--- config.mk ---
export PLATFORM = ihp-sg13g2
export DESIGN_NAME = reg_scoreboard
export DESIGN_NICKNAME = d
export VERILOG_FILES = /design/src/rtl/reg_scoreboard.sv
export SDC_FILE = /design/constraint.sdc
export NUM_CORES = 1
export LEC_CHECK = 0
export BUFFER_PORTS_ARGS = -buffer_cell sg13g2_buf_2
export CAP_MARGIN = 10
export CORE_MARGIN = 20
export CORE_UTILIZATION = 49
export CTS_CLUSTER_SIZE = 7
export DETAILED_ROUTE_END_ITERATION = 6
export PLACE_DENSITY = 0.74
export SYNTH_ARGS = -nofsm -noshare
export SYNTH_HDL_FRONTEND = slang
export SYNTH_SLANG_ARGS = --single-unit
--- constraint.sdc ---
create_clock -name clock -period 5.8 [get_ports clock]
set_input_delay 0.87 -clock clock [delete_from_list [all_inputs] [get_ports clock]]
set_output_delay 0.87 -clock clock [all_outputs]
set_load 0.005 [all_outputs]
--- src/rtl/reg_scoreboard.sv ---
// Register-hazard scoreboard for the ID stage: tracks in-flight writes to the 8
// architectural registers and decides each cycle whether the ID instruction issues or stalls.
module reg_scoreboard #(
  parameter bit WB_BYPASS   = 1'b1,
  parameter bit R0_ZERO     = 1'b1,
  parameter int STALL_CNT_W = 16
) (
  input  logic                   clock,
  input  logic                   reset,
  input  logic                   issueValid,
  input  logic                   flush,
  input  logic [2:0]             rs,
  input  logic [2:0]             rt,
  input  logic [2:0]             rd,
  input  logic                   useRs,
  input  logic                   useRt,
  input  logic                   writesRd,
  input  logic                   wbValid,
  input  logic [2:0]             wbReg,
  output logic                   issueAccept,
  output logic                   stall,
  output logic [7:0]             pendingMask,
  output logic [3:0]             pendingCount,
  output logic [STALL_CNT_W-1:0] stallCount,
  output logic                   wbError
);

  logic [7:0] pending;
  logic [7:0] pendingNext;
  logic       hazard;
  logic       live;
  logic       wbMiss;

  function automatic logic isZeroReg(input logic [2:0] r);
    return R0_ZERO && (r == 3'd0);
  endfunction

  // A source read is safe when the bank is writing that same register through this cycle.
  function automatic logic srcHaz(input logic [7:0] pend, input logic [2:0] r,
                                  input logic wbV, input logic [2:0] wbR);
    return pend[r] & ~(WB_BYPASS & wbV & (wbR == r)) & ~isZeroReg(r);
  endfunction

  function automatic logic [3:0] popCount(input logic [7:0] v);
    logic [3:0] c;
    c = 4'd0;
    for (int i = 0; i < 8; i++) c = c + {3'b000, v[i]};
    return c;
  endfunction

  function automatic logic [STALL_CNT_W-1:0] satInc(input logic [STALL_CNT_W-1:0] v);
    return (&v) ? v : v + STALL_CNT_W'(1);
  endfunction

  always_comb begin
    hazard = (useRs & srcHaz(pending, rs, wbValid, wbReg))
           | (useRt & srcHaz(pending, rt, wbValid, wbReg))
           | (writesRd & pending[rd] & ~isZeroReg(rd));
    live        = issueValid & ~flush;
    issueAccept = live & ~hazard;
    stall       = live & hazard;
    wbMiss      = wbValid & ~pending[wbReg];
  end

  // Clear on writeback first so a same-cycle accepted issue of that register wins.
  always_comb begin
    pendingNext = pending;
    if (wbValid) pendingNext[wbReg] = 1'b0;
    if (issueAccept & writesRd & ~isZeroReg(rd)) pendingNext[rd] = 1'b1;
  end

  always_ff @(posedge clock or negedge reset) begin
    if (!reset) begin
      pending      <= 8'd0;
      pendingCount <= 4'd0;
      stallCount   <= '0;
      wbError      <= 1'b0;
    end else begin
      pending      <= pendingNext;
      pendingCount <= popCount(pendingNext);
      if (stall) stallCount <= satInc(stallCount);
      if (wbMiss) wbError <= 1'b1;
    end
  end

  assign pendingMask = pending;

endmodule

==> summary by stage <==
Pwr
The share of total power dissipated in combinational logic is 0.206. The fraction of power consumed by sequential logic is 0.599. The switching portion of total power is 0.223.

The peak supply drop is between 0.6 and 0.7 mV. The cell-internal power is between 400 and 500 uW. The power density over the cells is 129 mW/mm^2. The part of the power in the clock network is 0.195.

In this run the static leakage power is 204 nW. Summed over all nets, the switching power comes to 120 uW.

Cells and area
The layout has 400 filler cells. The fraction of layout instances using a drive strength above 1 is 0.218. The signed area change from the synthesized netlist to the final layout is 15.2%.

The post-layout net count is 312. After routing the design area is 0.00419 mm^2. The utilization of the core after routing is 0.586.

The finished layout holds 293 standard cells, fillers aside. The repair_antennas step left the layout with diodes totalling 0.

Status
The run finished with clean final reports.

Die
The starting utilization of the core area is 0.509. The core region is 0.00715 mm^2. Measured along the x axis, the die boundary spans 126 um. 51 I/O pins were placed.

The number of standard-cell rows in the floorplan is 22. From bottom edge to top edge, the die measures approximately 130 um. The floorplan step defined a die boundary enclosing 0.0159 mm^2. The flow inserted 0 tap cells.

Critical path
The launching element type of the critical path is a primary input. The critical path is of the primary input to output port type. The arrival time of data at the critical path endpoint is between 2 and 2.5 ns. In this run the worst path has a maximum fanout of 8. The type of destination of the critical path is an output port. The delay contributed by the slowest stage of the critical path is 0.45 ns. The slowest stage of the critical path belongs to the cell sg13g2_a221oi_1. Data on the critical path is required at its endpoint by roughly 5 ns.

Together, buffers and inverters on the worst path number 2. The signal on the critical path passes through buf_2 > mux2_1 > nor2_1 > o21ai_1 > a221oi_1 > nor2b_1 > buf_2. Among cell families on the critical path, the largest total delay comes from compound AO/OA/AOI/OAI gates.

Counting stages on the worst path, the most repeated cell is sg13g2_buf_2.

Timing
The final total negative setup slack is 0 ns. The worst setup skew after layout is 0.00398 ns. Setup violations remaining at the end of the flow were counted as 0.

Setup repair after global routing left no endpoint under its margin. The number of hold violations in the final report came to 0. Subtracting the final worst setup slack from the clock period gives 2.98 ns. Measured against its own limit, the worst slew margin works out to 0.796.

For this run, the top clock speed supported by timing is 336 MHz. The max-fanout violation count is 0. Dividing the final minimum period by the clock period gives 0.513. The total count of max-transition violations in the final report came to 0.

The transition at the pin with the smallest max-transition slack is 0.511 ns.

Clock tree
The number of buffers added by the clock tree synthesis step is 9. The clock network latency to the later pin of the worst-skew pair is 0.22 ns. The maximum level of the CTS H-tree is 3. The post-CTS clock slew at the launch and capture registers of the worst setup and hold paths is 0.04 ns. Once the clock tree was built, the setup fixing pass inserted 0 buffers. Once the clock tree was built, the resizer swapped 0 gates to a different size. The number of clock sinks seen by CTS is 29. The clock tree buffer depth is 2.

After clock tree synthesis, the flow added hold-fix buffers numbering 0. The clock root buffer is sg13g2_buf_4. TritonCTS built the clock tree.

Placement
The HPWL after detailed placement is between 5000 and 6000 um. The cell count after placement is around 280. The final RePlAce weighted congestion is ~0.48. Buffers placed on the I/O ports in this run total 50.

The instance area after placement is between 0.004 and 0.005 mm^2.

Route
Wire segments on Metal4 add up to 63 um in the final route. The length of the first detailed-routing pass in iterations is 4. For this block, wires on Metal2 add up to approximately 4200 um. Across all layers, the routed design uses 1743 vias. Dividing the detail-routed wire length by the instance count gives approximately 24 um. The total Metal3 wirelength after detailed routing is between 2000 and 3000 um. The number of DRC violations after detailed-routing iteration 0 is 68. After detailed routing, the total wire length is roughly 7100 um. The number of vias per cell is between 5 and 6.

In the routed design, unresolved DRC markers number 0. In this run the remaining antenna-violating nets after routing total 0.

Synth
The number of warnings issued by yosys is 1. The synthesized instance count is 230. The number of distinct library cells after synthesis is 33. For this run, the register share of the synthesized area comes to 0.391.

Counting flops and latches in the post-synthesis netlist gives 29. The net count of the mapped netlist is 250. Averaged over all synthesized cells, the footprint is 15.8 um^2. The synthesized netlist occupies a cell area of 0.00364 mm^2. Among all flip-flop cells after synthesis, the most frequent one is sg13g2_dfrbpq_1.

Job
Across the run, the number of max-cap violations was 0.

Global route
The global-route wire length before repair is 11200 um. Entering global routing, the biggest net connects 9 pins. The number of global-route vias before repair came to 1829. The remaining global-route overflow is 0. The initial antenna violation count is 0. The all-layer global routing usage is 0.0639.

Min path
The class of the worst hold path is flop to flop.
cell usage after synthesis, types with 9 or more instances:
| library cell | number | area [um^2] |
|---|---|---|
| sg13g2_dfrbpq_1 | 29 | 1420 |
| sg13g2_inv_1 | 13 | 70.8 |
| sg13g2_mux2_1 | 9 | 163 |
| sg13g2_nand2_1 | 16 | 116 |
| sg13g2_nand3_1 | 10 | 90.7 |
| sg13g2_nor2_1 | 19 | 138 |
| sg13g2_nor2b_1 | 10 | 90.7 |
| sg13g2_nor3_1 | 10 | 90.7 |
| sg13g2_o21ai_1 | 17 | 154 |
| sg13g2_xnor2_1 | 24 | 348 |
layer usage:
layer / GRT usage / share of wire
Metal5: 0 / 0
Metal3: 0.0936 / 0.40
Metal4: 0 / 0.0089
Metal2: 0.172 / 0.59
sequential cells by signal, summed over array words and instances, names as in the netlist:
name / count
pendingCount: 4
pendingMask: 8
stallCount: 16
wbError: 1
power by group through the flow:
stage                     registers, mW  logic, mW  clock network, mW
final                             0.323      0.111              0.105
after global routing              0.326      0.122              0.117
after CTS                         0.324      0.112              0.109
after detailed placement          0.326      0.111                  0
after global placement            0.326      0.111                  0
after floorplan                   0.321     0.0730                  0
worst reg2reg max path, stage delays in order, from the launching register on:
cell and delay (ns):
sg13g2_dfrbpq_1 0.24, sg13g2_mux2_1 0.14, sg13g2_a221oi_1 0.16, sg13g2_nor2_1 0.08, sg13g2_a221oi_1 0.44, sg13g2_a22oi_1 0.35
sg13g2_xnor2_1 0.17, sg13g2_xnor2_1 0.17, sg13g2_mux2_2 0.24, sg13g2_xor2_1 0.11, sg13g2_xnor2_1 0.10
worst paths after layout:
path                       slack, ns                startpoint                   endpoint  cells past startpoint
setup / recovery                2.82                     rd[2]                issueAccept                      7
hold / removal                  0.29       wbError$_DFFE_PN0P_        wbError$_DFFE_PN0P_                      1
setup reg to reg                3.47  pendingMask[5]$_DFF_PN0_  pendingCount[1]$_DFF_PN0_                     10
hold reg to reg                 0.29       wbError$_DFFE_PN0P_        wbError$_DFFE_PN0P_                      1
max in group asynchronous       4.28                     reset   pendingMask[7]$_DFF_PN0_                      4
min in group asynchronous       0.87                     reset   pendingMask[2]$_DFF_PN0_                      1
cells in the final DEF, fill, tap and decap left out, types with 2 or more instances in the layout:
cell and n:
sg13g2_buf_2 50, sg13g2_dfrbpq_1 29, sg13g2_xnor2_1 24, sg13g2_nor2_1 19
sg13g2_o21ai_1 17, sg13g2_inv_1 16, sg13g2_nand2_1 16, sg13g2_nor2b_1 10
sg13g2_nor3_1 10, sg13g2_nand3_1 10, sg13g2_mux2_1 9, sg13g2_buf_4 9
sg13g2_buf_1 8, sg13g2_a22oi_1 7, sg13g2_and2_1 7, sg13g2_xor2_1 7
sg13g2_nand2b_1 5, sg13g2_a221oi_1 5, sg13g2_a21oi_1 5, sg13g2_and4_1 4
sg13g2_nand3b_1 4, sg13g2_a21o_1 4, sg13g2_or2_1 3, sg13g2_nand4_1 3
sg13g2_or4_1 2, sg13g2_and3_1 2, sg13g2_mux4_1 2
area by class of cell:
class                   count  area [um^2]  area share
clock buffers               9          131      0.0312
clock inverters             3         16.3     0.00390
inverters                  13         70.8      0.0169
repair buffers             58          512       0.122
flip-flops and latches     29         1420       0.339
multi-input cells         181         2040       0.487
through the flow:
stage	hold WS (ns)	power [mW]	setup WS [ns]
final	0.290	0.540	2.82
after CTS	0.294	0.545	2.84
after global routing	0.303	0.565	2.70
after floorplan	0.273	0.394	3.17
after global placement	0.278	0.437	2.81
after detailed placement	0.280	0.438	2.74
logic make-up (layout without fill, tap and decap cells):
kind of cell	count (synthesis)	count (layout)	synth area share
and+or+nand+nor	100	100	0.256
muxes	12	12	0.0713
buffers and inverters	20	83	0.0489
AOI/OAI and AO/OA	38	38	0.110
DFF	29	29	0.391
xor gates and xnor gates	31	31	0.124
No activity file was read; power rests on OpenSTA's default activity.
